`config.mk`:
```
export PLATFORM = ihp-sg13g2
export DESIGN_NAME = voice_alloc
export DESIGN_NICKNAME = d
export VERILOG_FILES = /design/src/rtl/voice_pkg.sv /design/src/rtl/voice_alloc_ms_tick.sv /design/src/rtl/voice_alloc.sv
export SDC_FILE = /design/constraint.sdc
export NUM_CORES = 1
export LEC_CHECK = 0
export BUFFER_PORTS_ARGS = -buffer_cell sg13g2_buf_1
export CAP_MARGIN = 40
export CORE_MARGIN = 35
export CORE_UTILIZATION = 46
export CTS_BUF_LIST = sg13g2_buf_8
export DETAILED_ROUTE_END_ITERATION = 16
export PLACE_DENSITY = 0.66
export SLEW_MARGIN = 10
export SYNTH_ARGS = -nofsm -noshare
export SYNTH_HDL_FRONTEND = slang
export SYNTH_SLANG_ARGS = --single-unit
```
`constraint.sdc`:
```
create_clock -name clk -period 1.65 [get_ports clk]
set_input_delay 0.33 -clock clk [delete_from_list [all_inputs] [get_ports clk]]
set_output_delay 0.33 -clock clk [all_outputs]
set_load 0.01 [all_outputs]
```
`src/rtl/voice_pkg.sv`:
```
// Shared types and constants for the polyphonic voice allocator.
// Message layout: bit 7 selects note-on/off, bits 6:0 carry the note code.
package voice_pkg;

  typedef enum logic [1:0] {
    ST_IDLE   = 2'd0,
    ST_SCAN   = 2'd1,
    ST_COMMIT = 2'd2
  } state_t;

  localparam int          C_MSG_ON_BIT = 7;
  localparam int          C_NOTE_W     = 7;
  localparam logic [7:0]  C_ALL_OFF    = 8'h7F;

  // Age counters must be able to hold the saturation value itself.
  function automatic int age_width(input int hold_ms);
    return $clog2(hold_ms + 1);
  endfunction

endpackage

```
`src/rtl/voice_alloc_ms_tick.sv`:
```
// Millisecond strobe generator: one-cycle tick every C_CLK_FRQ/1000 clocks.
// The counter restarts from 0 on reset, so the first tick lands a full period after release.
module ms_tick #(
  parameter int C_CLK_FRQ = 100_000_000
) (
  input  logic clk,
  input  logic rstb,
  output logic tick
);

  localparam int C_DIV   = C_CLK_FRQ / 1000;
  localparam int C_CNT_W = $clog2(C_DIV + 1);
  localparam logic [C_CNT_W-1:0] C_TC = C_CNT_W'(C_DIV - 1);

  logic [C_CNT_W-1:0] cnt;

  assign tick = (cnt == C_TC);

  always_ff @(posedge clk or negedge rstb) begin
    if (!rstb)     cnt <= '0;
    else if (tick) cnt <= '0;
    else           cnt <= cnt + 1'b1;
  end

endmodule

```
`src/rtl/voice_alloc.sv`:
```
// Polyphonic voice allocator: decodes note-on/off bytes, scans the voice slots one per
// cycle, then commits an assign, retrigger, steal, release or all-off; voices time out.
//   state     | meaning
//   ST_IDLE   | waiting for a byte (held byte first), capture it
//   ST_SCAN   | examine one voice per cycle: first match, lowest free, oldest active
//   ST_COMMIT | apply the decision to the voice arrays, pulse steal if overwriting
module voice_alloc
  import voice_pkg::*;
#(
  parameter int C_CLK_FRQ         = 100_000_000,
  parameter int C_VOICES          = 4,
  parameter int C_HOLD_MS         = 5000,
  parameter int C_UART_DATA_WIDTH = 8
) (
  input  logic                               clk,
  input  logic                               rstb,
  input  logic                               UART_valid,
  input  logic [C_UART_DATA_WIDTH-1:0]       UART_msg,
  input  logic                               UART_err,
  output logic [C_VOICES-1:0]                voiceActive,
  output logic [C_NOTE_W*C_VOICES-1:0]       voiceNote,
  output logic                               busy,
  output logic                               steal,
  output logic                               drop
);

  localparam int C_AGE_W = age_width(C_HOLD_MS);
  localparam int C_IDX_W = $clog2(C_VOICES);
  localparam logic [C_AGE_W-1:0] C_AGE_MAX  = C_AGE_W'(C_HOLD_MS);
  localparam logic [C_IDX_W-1:0] C_LAST_IDX = C_IDX_W'(C_VOICES - 1);

  state_t               state;
  logic [7:0]           msg_q;
  logic [7:0]           hold_msg;
  logic                 hold_full;
  logic [C_IDX_W-1:0]   scan_idx;
  logic [C_IDX_W-1:0]   match_idx;
  logic [C_IDX_W-1:0]   free_idx;
  logic [C_IDX_W-1:0]   old_idx;
  logic [C_IDX_W-1:0]   target_idx;
  logic                 match_found;
  logic                 free_found;
  logic                 old_found;
  logic [C_AGE_W-1:0]   old_age;
  logic [C_VOICES-1:0]  active_q;
  logic [C_NOTE_W-1:0]  note_q [C_VOICES];
  logic [C_AGE_W-1:0]   age_q  [C_VOICES];

  logic                 tick;
  logic                 in_valid;
  logic                 start;
  logic [7:0]           start_msg;
  logic                 is_all_off;
  logic                 is_on;
  logic [C_NOTE_W-1:0]  msg_note;

  ms_tick #(.C_CLK_FRQ(C_CLK_FRQ)) u_ms_tick (
    .clk  (clk),
    .rstb (rstb),
    .tick (tick)
  );

  assign in_valid   = UART_valid & ~UART_err;
  assign start_msg  = hold_full ? hold_msg : UART_msg;
  assign start      = (state == ST_IDLE) && (hold_full || in_valid);
  assign is_all_off = (msg_q == C_ALL_OFF);
  assign is_on      = msg_q[C_MSG_ON_BIT];
  assign msg_note   = msg_q[C_NOTE_W-1:0];
  assign target_idx = match_found ? match_idx : (free_found ? free_idx : old_idx);

  assign busy        = (state != ST_IDLE);
  assign steal       = (state == ST_COMMIT) && !is_all_off && is_on && !match_found && !free_found;
  assign voiceActive = active_q;

  always_comb begin
    voiceNote = '0;
    for (int v = 0; v < C_VOICES; v++) voiceNote[v*C_NOTE_W +: C_NOTE_W] = note_q[v];
  end

  always_ff @(posedge clk or negedge rstb) begin
    if (!rstb) begin
      state       <= ST_IDLE;
      msg_q       <= '0;
      scan_idx    <= '0;
      match_found <= 1'b0;
      match_idx   <= '0;
      free_found  <= 1'b0;
      free_idx    <= '0;
      old_found   <= 1'b0;
      old_idx     <= '0;
      old_age     <= '0;
    end else begin
      case (state)
        ST_IDLE: if (start) begin
          msg_q       <= start_msg;
          scan_idx    <= '0;
          match_found <= 1'b0;
          free_found  <= 1'b0;
          old_found   <= 1'b0;
          old_age     <= '0;
          state       <= (start_msg == C_ALL_OFF) ? ST_COMMIT : ST_SCAN;
        end
        ST_SCAN: begin
          if (active_q[scan_idx]) begin
            if (!match_found && note_q[scan_idx] == msg_note) begin
              match_found <= 1'b1;
              match_idx   <= scan_idx;
            end
            // strict compare keeps the lowest index on equal ages
            if (!old_found || age_q[scan_idx] > old_age) begin
              old_found <= 1'b1;
              old_idx   <= scan_idx;
              old_age   <= age_q[scan_idx];
            end
          end else if (!free_found) begin
            free_found <= 1'b1;
            free_idx   <= scan_idx;
          end
          if (scan_idx == C_LAST_IDX) state <= ST_COMMIT;
          else                        scan_idx <= scan_idx + 1'b1;
        end
        ST_COMMIT: state <= ST_IDLE;
        default:   state <= ST_IDLE;
      endcase
    end
  end

  always_ff @(posedge clk or negedge rstb) begin
    if (!rstb) begin
      hold_full <= 1'b0;
      hold_msg  <= '0;
      drop      <= 1'b0;
    end else begin
      drop <= 1'b0;
      if (state == ST_IDLE) begin
        // the held byte is being consumed; a fresh byte may refill the slot
        if (hold_full) begin
          if (in_valid) hold_msg  <= UART_msg;
          else          hold_full <= 1'b0;
        end
      end else if (in_valid) begin
        if (!hold_full) begin
          hold_full <= 1'b1;
          hold_msg  <= UART_msg;
        end else begin
          drop <= 1'b1;
        end
      end
    end
  end

  always_ff @(posedge clk or negedge rstb) begin
    if (!rstb) begin
      active_q <= '0;
      for (int v = 0; v < C_VOICES; v++) begin
        note_q[v] <= '0;
        age_q[v]  <= '0;
      end
    end else begin
      for (int v = 0; v < C_VOICES; v++) begin
        if (tick && active_q[v]) begin
          if (age_q[v] < C_AGE_MAX)           age_q[v]    <= age_q[v] + 1'b1;
          if (age_q[v] >= C_AGE_MAX - 1'b1)   active_q[v] <= 1'b0;
        end
      end
      // placed after the timeout update so a commit overrides a same-cycle timeout
      if (state == ST_COMMIT) begin
        if (is_all_off) begin
          active_q <= '0;
        end else if (is_on) begin
          active_q[target_idx] <= 1'b1;
          note_q[target_idx]   <= msg_note;
          age_q[target_idx]    <= '0;
        end else if (match_found) begin
          active_q[match_idx] <= 1'b0;
        end
      end
    end
  end

endmodule
```
==> impl_summary.log, run 1 <==
INFO  metric grt_use_metal2 = 14.5%
INFO  metric number_of_distinct_library_cell_variants_in_the_gate_level_netlist_after_synthesis = 35
INFO  metric drt_first_iter_violations = 262
INFO  metric final_hold_viol_count = 0
INFO  metric ant_nets = 0
INFO  metric via_count_of_the_first_global_routing_pass = 6541
INFO  metric tritoncts = done
INFO  metric finalHoldWorstSlack = roughly 0.23 ns
INFO  metric final.min_clock_period = 1.71 ns
INFO  metric floorplan.io_pins = 47
INFO  metric synth_sequential_area_ratio = 48.2%
INFO  metric run_status = finished with violations
INFO  metric timing.final.max_slew_violations = 0
INFO  metric drt_first_pass_iters = 4
INFO  metric viasPerCell = 6.01
INFO  metric post_layout_nonfiller_instances = approximately 1.1k
INFO  metric placedCellCount = approximately 1000
INFO  metric detailed_placer_s_ending_hpwl = 21700 um
INFO  metric core_region_area = 0.0310 mm2
INFO  metric design.die.area = around 0.062 mm2
INFO  metric max-slew-margin-rel = 86.1%
INFO  metric mostFrequentLayoutCells = 181 x sg13g2_buf_1, 138 x sg13g2_dfrbpq_1, 94 x sg13g2_nor2_1
INFO  metric floorplan.initialDensity = 47.5%
INFO  metric tritoncts_num_sinks = between 100 and 150
INFO  metric detail_route.wirelength = 27700 um
INFO  metric placedInstanceArea = 0.0158 mm2
INFO  metric floorplan.rows = 46
INFO  metric critPathKind = register to register
INFO  metric vdd_ir_drop_max = 0.0117 V
INFO  metric metal4_wirelength = about 670 um
INFO  metric clk_latency = 0.31 ns
INFO  metric path_max_fanout = 8
INFO  metric area_growth_syn_to_layout = 17.1%
INFO  metric timing.critical_path.arrival = 1.90 ns
INFO  metric drcViolationCount = 0
INFO  metric critical_path_sink_type = register
INFO  metric grt_most_used_layer = Metal2
INFO  metric post_synth.cell_area_avg = 17.5 um2
INFO  metric die_y = 249 um
INFO  metric synth_warnings = 1
INFO  metric fin_area = 0.0173 mm2
INFO  metric timing.final.setup_violations = 16
INFO  metric drv_fanout = 1
INFO  metric post_route_cells_drive_above_1_share = 10.3%
INFO  metric worst_setup_path_start_kind = register
INFO  metric power.density_cell_area = ~750 mW/mm2
INFO  metric nNetsFinal = 1062
INFO  metric die_w = between 200 and 250 um
INFO  metric globalRoute.totalOverflow = 0
INFO  metric synth.net_count = ~850
INFO  metric drv_cap = 0
INFO  metric antenna_cells = 0
INFO  metric synth-seq-cells = 145
INFO  metric max_freq = 583 MHz
INFO  metric wire_length_of_the_first_global_routing_pass = 43000 um
INFO  metric detail_route.wl_per_cell = between 20 and 30 um
INFO  metric tap-cell-count = 0
INFO  metric clkTransAtPathRegs = approximately 0.030 ns
INFO  metric postSynthCellCount = 841
INFO  metric final.setup.worst_slack = -0.0642 ns
INFO  metric p_leak = 958 nW
INFO  metric clock-root-buffer = sg13g2_buf_8
INFO  metric grt_max_degree = 17
INFO  metric cts_max_path_buffers = 3
INFO  metric post-place-ws = -0.110 ns
INFO  metric use_metal3 = approximately 9.6%
INFO  metric worst_pin_slew = 0.350 ns
INFO  metric fin_worst_skew = 0.00893 ns
INFO  metric worst_hold_path.num_cells = 3
INFO  metric unrepaired_setup_endpoints_after_global_routing = yes
INFO  metric design_power_total = about 13 mW
INFO  metric antenna_violations_before_repair = 0
INFO  metric global_route.usage.total = just under 6%
INFO  metric final_common_cell = sg13g2_buf_1
INFO  metric required = ~1.8 ns
INFO  metric worst_hold_path_type = input pin to register
INFO  metric post_synth_instance_area = 0.0147 mm2
INFO  metric wl_metal2 = 14700 um
INFO  metric placement.io_buffers = 46
INFO  metric cts-buffers-inserted = 49
INFO  metric reg2regPathDepth = 12
INFO  metric post-route-period-util = 104%
INFO  metric failed_checks = max-fanout violations, negative setup slack
INFO  metric route.metal3.wl = 12400 um
INFO  metric h-tree-depth = 5
INFO  metric grt_util_metal4 = 0.0483%
INFO  metric globalplace.congestion = 0.469
INFO  metric detailroute.via_count = 6393
-- metrics by stage --
step | util, % | setup TNS [ns]
2_1_floorplan | - | -0.0370
6_report | 55.6 | -0.842
4_1_cts | 55.2 | -0.794
5_1_grt | 55.6 | -2.77
3_5_place_dp | 51.0 | -1.59
3_3_place_gp | 51.0 | -1.34
-- cell families (layout without fill, tap and decap cells) --
logic type,Yosys count,count (layout),synth area share (%)
buf+inv,98,320,5.53
compound gates,127,127,8.50
mux,65,65,10.7
flops,145,145,48.2
xor+xnor,72,72,7.09
simple gates,334,334,20.0
-- worst paths after layout --
kind / slack [ns] / end / start
min in group asynchronous: 0.50 / age_q[39] / rstb
max reg2reg: -0.06 / old_age[1] / scan_idx[0]
max in group asynchronous: 0.77 / age_q[6] / rstb
min reg2reg: 0.29 / u_ms_tick.cnt[3] / u_ms_tick.cnt[3]
min: 0.23 / hold_full / UART_valid
max: -0.06 / old_age[1] / scan_idx[0]
-- worst max-delay path: stages, from the launching register on --
cell             delay (ns)
sg13g2_dfrbpq_2        0.22
sg13g2_buf_16          0.10
sg13g2_buf_2           0.08
sg13g2_mux4_1          0.23
sg13g2_buf_1           0.08
sg13g2_nor2b_1         0.07
sg13g2_o21ai_1         0.10
sg13g2_a221oi_1        0.09
sg13g2_a221oi_1        0.15
sg13g2_buf_2           0.14
sg13g2_a21o_1          0.12
sg13g2_buf_4           0.11
sg13g2_a21o_1          0.10
-- cell type report --
cell class                 instances  area, um2
clock buffer                      49       1160
multi-input combinational        598       6840
sequential                       145       7120
timing repair buffer             225       1900
fill                            1701      13800
inverter                          31        169
clock inverter                    15       81.6
-- synthesized netlist by cell type --
cell type	count	share of area, %
sg13g2_nor2_2	1	0.074
sg13g2_buf_2	3	0.18
sg13g2_a21oi_1	39	2.4
sg13g2_xor2_1	37	3.6
sg13g2_or3_1	4	0.34
sg13g2_xnor2_1	35	3.4
sg13g2_nand4_1	21	1.6
sg13g2_o21ai_1	62	3.8
sg13g2_nand2_2	1	0.074
sg13g2_and4_1	2	0.20
sg13g2_and3_1	6	0.52
sg13g2_nor2b_1	34	2.1
sg13g2_mux2_1	45	5.5
sg13g2_nand2_1	56	2.8
sg13g2_mux4_1	20	5.2
sg13g2_buf_16	2	0.62
sg13g2_nor4_2	3	0.44
sg13g2_or2_1	8	0.49
sg13g2_nor3_1	13	0.80
sg13g2_a21o_1	18	1.6
sg13g2_nor4_1	16	1.2
sg13g2_nand2b_1	13	0.80
sg13g2_a221oi_1	6	0.59
sg13g2_inv_1	31	1.1
sg13g2_buf_4	4	0.39
sg13g2_nor2_1	94	4.6
sg13g2_nand3b_1	2	0.17
sg13g2_buf_8	3	0.48
sg13g2_nand3_1	31	1.9
sg13g2_and2_1	25	1.5
sg13g2_dfrbpq_1	145	48
sg13g2_buf_1	55	2.7
sg13g2_a22oi_1	2	0.15
sg13g2_or4_1	2	0.20
sg13g2_nor3_2	2	0.22
-- power by group --
group	internal, mW	switching (mW)
Combinational	1.87	1.68
Sequential	5.71	0.411
Clock	2.20	1.14
-- routing by layer --
metal	up-vias	part of all wire (%)
Metal5	-	0
Metal4	0	2.4
Metal3	92	45
Metal2	2846	53
Metal1	3455	-
-- what timing repair did --
action,in CTS,in global routing
setup endpoints to repair,17,31
gates resized for setup,5,17
cloned,0,0
hold buffers,0,0
pin swaps,6,14
setup buffers,2,7
-- flip-flops by register name, summed over array words and instances (netlist names), 4 cells and up --
name	flops
age_q	52
voiceActive	4
voiceNote	28
msg_q	8
old_age	13
u_ms_tick.cnt	17
hold_msg	8
(Power assumes the default switching activity.)
==> run 2, diff against run 1 <==
--- a/config.mk
+++ b/config.mk
@@ -5,6 +5,7 @@
 export SDC_FILE = /design/constraint.sdc
 export NUM_CORES = 1
 export LEC_CHECK = 0
+export ABC_AREA = 1
 export BUFFER_PORTS_ARGS = -buffer_cell sg13g2_buf_1
 export CAP_MARGIN = 40
 export CORE_MARGIN = 35
==> impl_summary.log, run 2 <==
INFO  metric critical-path-top-cell-by-count = sg13g2_nand2_2
INFO  metric critical-path-max-stage-delay = between 0.2 and 0.25 ns
INFO  metric core_region_area = about 0.03 mm2
INFO  metric cts_max_path_buffers = 3
INFO  metric max-slew-margin-rel = 82.8%
INFO  metric h-tree-depth = 5
INFO  metric critical_path_sink_type = register
INFO  metric p_leak = ~830 nW
INFO  metric final.min_clock_period = 1.80 ns
INFO  metric detailroute.via_count = 7580
INFO  metric post_layout_nonfiller_instances = 1306
INFO  metric postSynthCellCount = ~990
INFO  metric number_of_distinct_library_cell_variants_in_the_gate_level_netlist_after_synthesis = 34
INFO  metric ant_nets = 0
INFO  metric fin_worst_skew = 0.00682 ns
INFO  metric clkTransAtPathRegs = 0.03 ns
INFO  metric drcViolationCount = 0
INFO  metric drv_fanout = 1
INFO  metric power.density_cell_area = 764 mW/mm2
INFO  metric viasPerCell = 5.80
INFO  metric grt_use_metal2 = 16.1%
INFO  metric largest_reg_flops = 52
INFO  metric timing.critical_path.buf_inv = 3
INFO  metric detail_route.wirelength = around 31000 um
INFO  metric synth_sequential_area_ratio = 49.9%
INFO  metric worst_pin_slew = 0.432 ns
INFO  metric final_hold_viol_count = 0
INFO  metric globalplace.congestion = 0.512
INFO  metric grt_most_used_layer = Metal2
INFO  metric timing.setup.tns = -2.83 ns
INFO  metric die_w = 246 um
INFO  metric post_synth.cell_area_avg = 14.4 um2
INFO  metric tap-cell-count = 0
INFO  metric design.die.area = 0.0604 mm2
INFO  metric failed_checks = max-fanout violations, negative setup slack
INFO  metric antenna_cells = 0
INFO  metric die_y = 246 um
INFO  metric unrepaired_setup_endpoints_after_global_routing = yes
INFO  metric global_route.usage.total = 6.64%
INFO  metric critPathKind = register to register
INFO  metric drt_first_iter_violations = ~500
INFO  metric cts-buffers-inserted = 49
INFO  metric wire_length_of_the_first_global_routing_pass = around 48000 um
INFO  metric metal4_wirelength = 1180 um
INFO  metric grt_max_degree = 17
INFO  metric yosys_most_used_dff = sg13g2_dfrbpq_1
INFO  metric hold_path_startpoint = UART_msg[4]
INFO  metric detail_route.wl_per_cell = 23.9 um
INFO  metric post_synth_main_area_contributors = sg13g2_dfrbpq_1 50%, sg13g2_nand2_1 6.8%, sg13g2_nor2_1 6.0%
INFO  metric wl_metal2 = about 16000 um
INFO  metric top_register = age_q
INFO  metric synth_top_area_cell = sg13g2_dfrbpq_1
INFO  metric drv_cap = 0
INFO  metric route.metal3.wl = between 10000 and 15000 um
INFO  metric postCtsHoldBufs = 0
INFO  metric synth-seq-cells = 145
INFO  metric filler_cell_count = about 1.7k
INFO  metric globalRoute.totalOverflow = 0
INFO  metric post_route_cells_drive_above_1_share = 18.1%
INFO  metric timing.critical_path.arrival = 1.99 ns
INFO  metric worst_r2r_startpoint = scan_idx[0]
INFO  metric worst_hold_path_type = input pin to register
INFO  metric timing.final.max_slew_violations = 0
INFO  metric cpMaxStageDelayCell = sg13g2_dfrbpq_2
INFO  metric vdd_ir_drop_max = 0.0150 V
INFO  metric drt_first_pass_iters = 4
INFO  metric clk_latency = 0.31 ns
INFO  metric mostFrequentLayoutCells = 234 x sg13g2_buf_1, 139 x sg13g2_dfrbpq_1, 134 x sg13g2_inv_1
INFO  metric top_cell_type_s_share_of_synthesized_area = between 40 and 50%
INFO  metric nNetsFinal = 1305
INFO  metric path_max_fanout = 6
INFO  metric tritoncts_num_sinks = 145
INFO  metric post_synth_instance_area = 0.0142 mm2
INFO  metric ys_top_cells_by_count = 145 x sg13g2_dfrbpq_1, 134 x sg13g2_nand2_1, 127 x sg13g2_inv_1
INFO  metric multi_input_gate_area_in_the_final_layout = 0.00636 mm2
INFO  metric crit_path_cell_trace = buf_8 -> buf_8 -> nand2_2 -> nand3_1 -> nand3_1 -> nand2_2 -> nand2_2 -> nand2_2 -> nand2_1 -> nand2_1 -> nand2_1 -> nand2_1 -> nand2_1 -> nand2_1 -> nand2_1 -> nand2_2 -> nand2_2 -> nand2_2 -> nand2_2 -> nand2_2 -> buf_8 -> nand3_1 -> nand2_1
INFO  metric synth.net_count = ~1000
INFO  metric required = 1.83 ns
INFO  metric floorplan.rows = 45
INFO  metric critPathLaunch = scan_idx[0]
INFO  metric use_metal3 = between 10% and 20%
INFO  metric area_growth_syn_to_layout = 26.9%
INFO  metric synth_warnings = 1
INFO  metric post-place-ws = -0.166 ns
INFO  metric timing.reg2reg.setup_slack = -0.15 ns
INFO  metric worst_setup_path_start_kind = register
INFO  metric clock-root-buffer = sg13g2_buf_8
INFO  metric grt_util_metal4 = 0.126%
INFO  metric synthMostInstantiatedCell = sg13g2_dfrbpq_1
INFO  metric via_count_of_the_first_global_routing_pass = 7475
INFO  metric tritoncts = done
INFO  metric design_power_total = around 14 mW
INFO  metric floorplan.initialDensity = between 40% and 50%
INFO  metric max_freq = 555 MHz
INFO  metric final.setup.worst_slack = -0.152 ns
INFO  metric cp_top_family = simple AND/OR/NAND/NOR gates
INFO  metric antenna_violations_before_repair = 0
INFO  metric floorplan.io_pins = 47
INFO  metric regArea = 0.00711 mm2
INFO  metric timing.final.setup_violations = 29
INFO  metric placement.io_buffers = 46
INFO  metric run_status = finished with violations
INFO  metric finalHoldWorstSlack = 0.244 ns
INFO  metric placedCellCount = 1204
INFO  metric final_common_cell = sg13g2_buf_1
INFO  metric post-route-period-util = 109%
INFO  metric detailed_placer_s_ending_hpwl = about 24000 um
[run 2: changes by cell type after synthesis, sizes merged, moves of 20 or more]
cell	before	now
inv	31	136
nor2	95	124
xor2	37	2
buf	67	38
o21ai	62	83
mux2	45	0
a22oi	2	26
a21oi	39	63
nor3	15	61
mux4	20	0
xnor2	35	14
nand2	57	146
[run 2: per-stage QoR]
stage	utilization (%)	cell area, um2
after global placement	53.2	15900
after global routing	60.4	18100
after detailed placement	53.2	15900
final	60.4	18100
after CTS	58.7	17500
after floorplan	-	14200
[run 2: worst paths after layout]
check | to | depth (start not counted)
max reg2reg | old_age[9] | 23
max in group asynchronous | age_q[15] | 3
min in group asynchronous | old_age[7] | 1
max | old_age[9] | 23
min | hold_msg[4] | 3
min reg2reg | u_ms_tick.cnt[2] | 1
[run 2: timing repair]
| action | CTS | global route |
|---|---|---|
| pin swaps | 13 | 32 |
| gates resized for setup | 37 | 94 |
| setup buffers | 22 | 26 |
| setup endpoints to repair | 30 | 48 |
[run 2: per-layer routing]
layer | part of all wire [%] | vias up
Metal1 | - | 4006
Metal2 | 52 | 3400
Metal3 | 44 | 172
Metal4 | 3.8 | 2
Metal5 | 0.022 | -
[run 2: final cells by class]
class | count | area share (%)
sequential | 145 | 39.4
multi-input combinational | 666 | 35.2
inverter | 136 | 4.29
timing repair buffer | 295 | 14.2
clock inverter | 15 | 0.452
clock buffer | 49 | 6.40
[run 2: logic make-up after synthesis]
| group | after synthesis | synth area share, % |
|---|---|---|
| AOI/OAI and AO/OA | 184 | 12.5 |
| xor gates and xnor gates | 16 | 1.63 |
| buffers and inverters | 174 | 8.02 |
| DFF | 145 | 49.9 |
| and+or+nand+nor | 466 | 27.9 |
[run 2: worst min-delay path, delay by kind of cell]
kind            cells  cell delay [ns]
buf+inv             1             0.06
compound gates      2             0.12
[run 2: power breakdown]
part / switching, mW / internal (mW) / total [mW]
Combinational: 2.35 / 1.78 / 4.13
Clock: 1.15 / 2.20 / 3.34
Sequential: 0.392 / 5.93 / 6.32
Total: 3.89 / 9.91 / 13.8
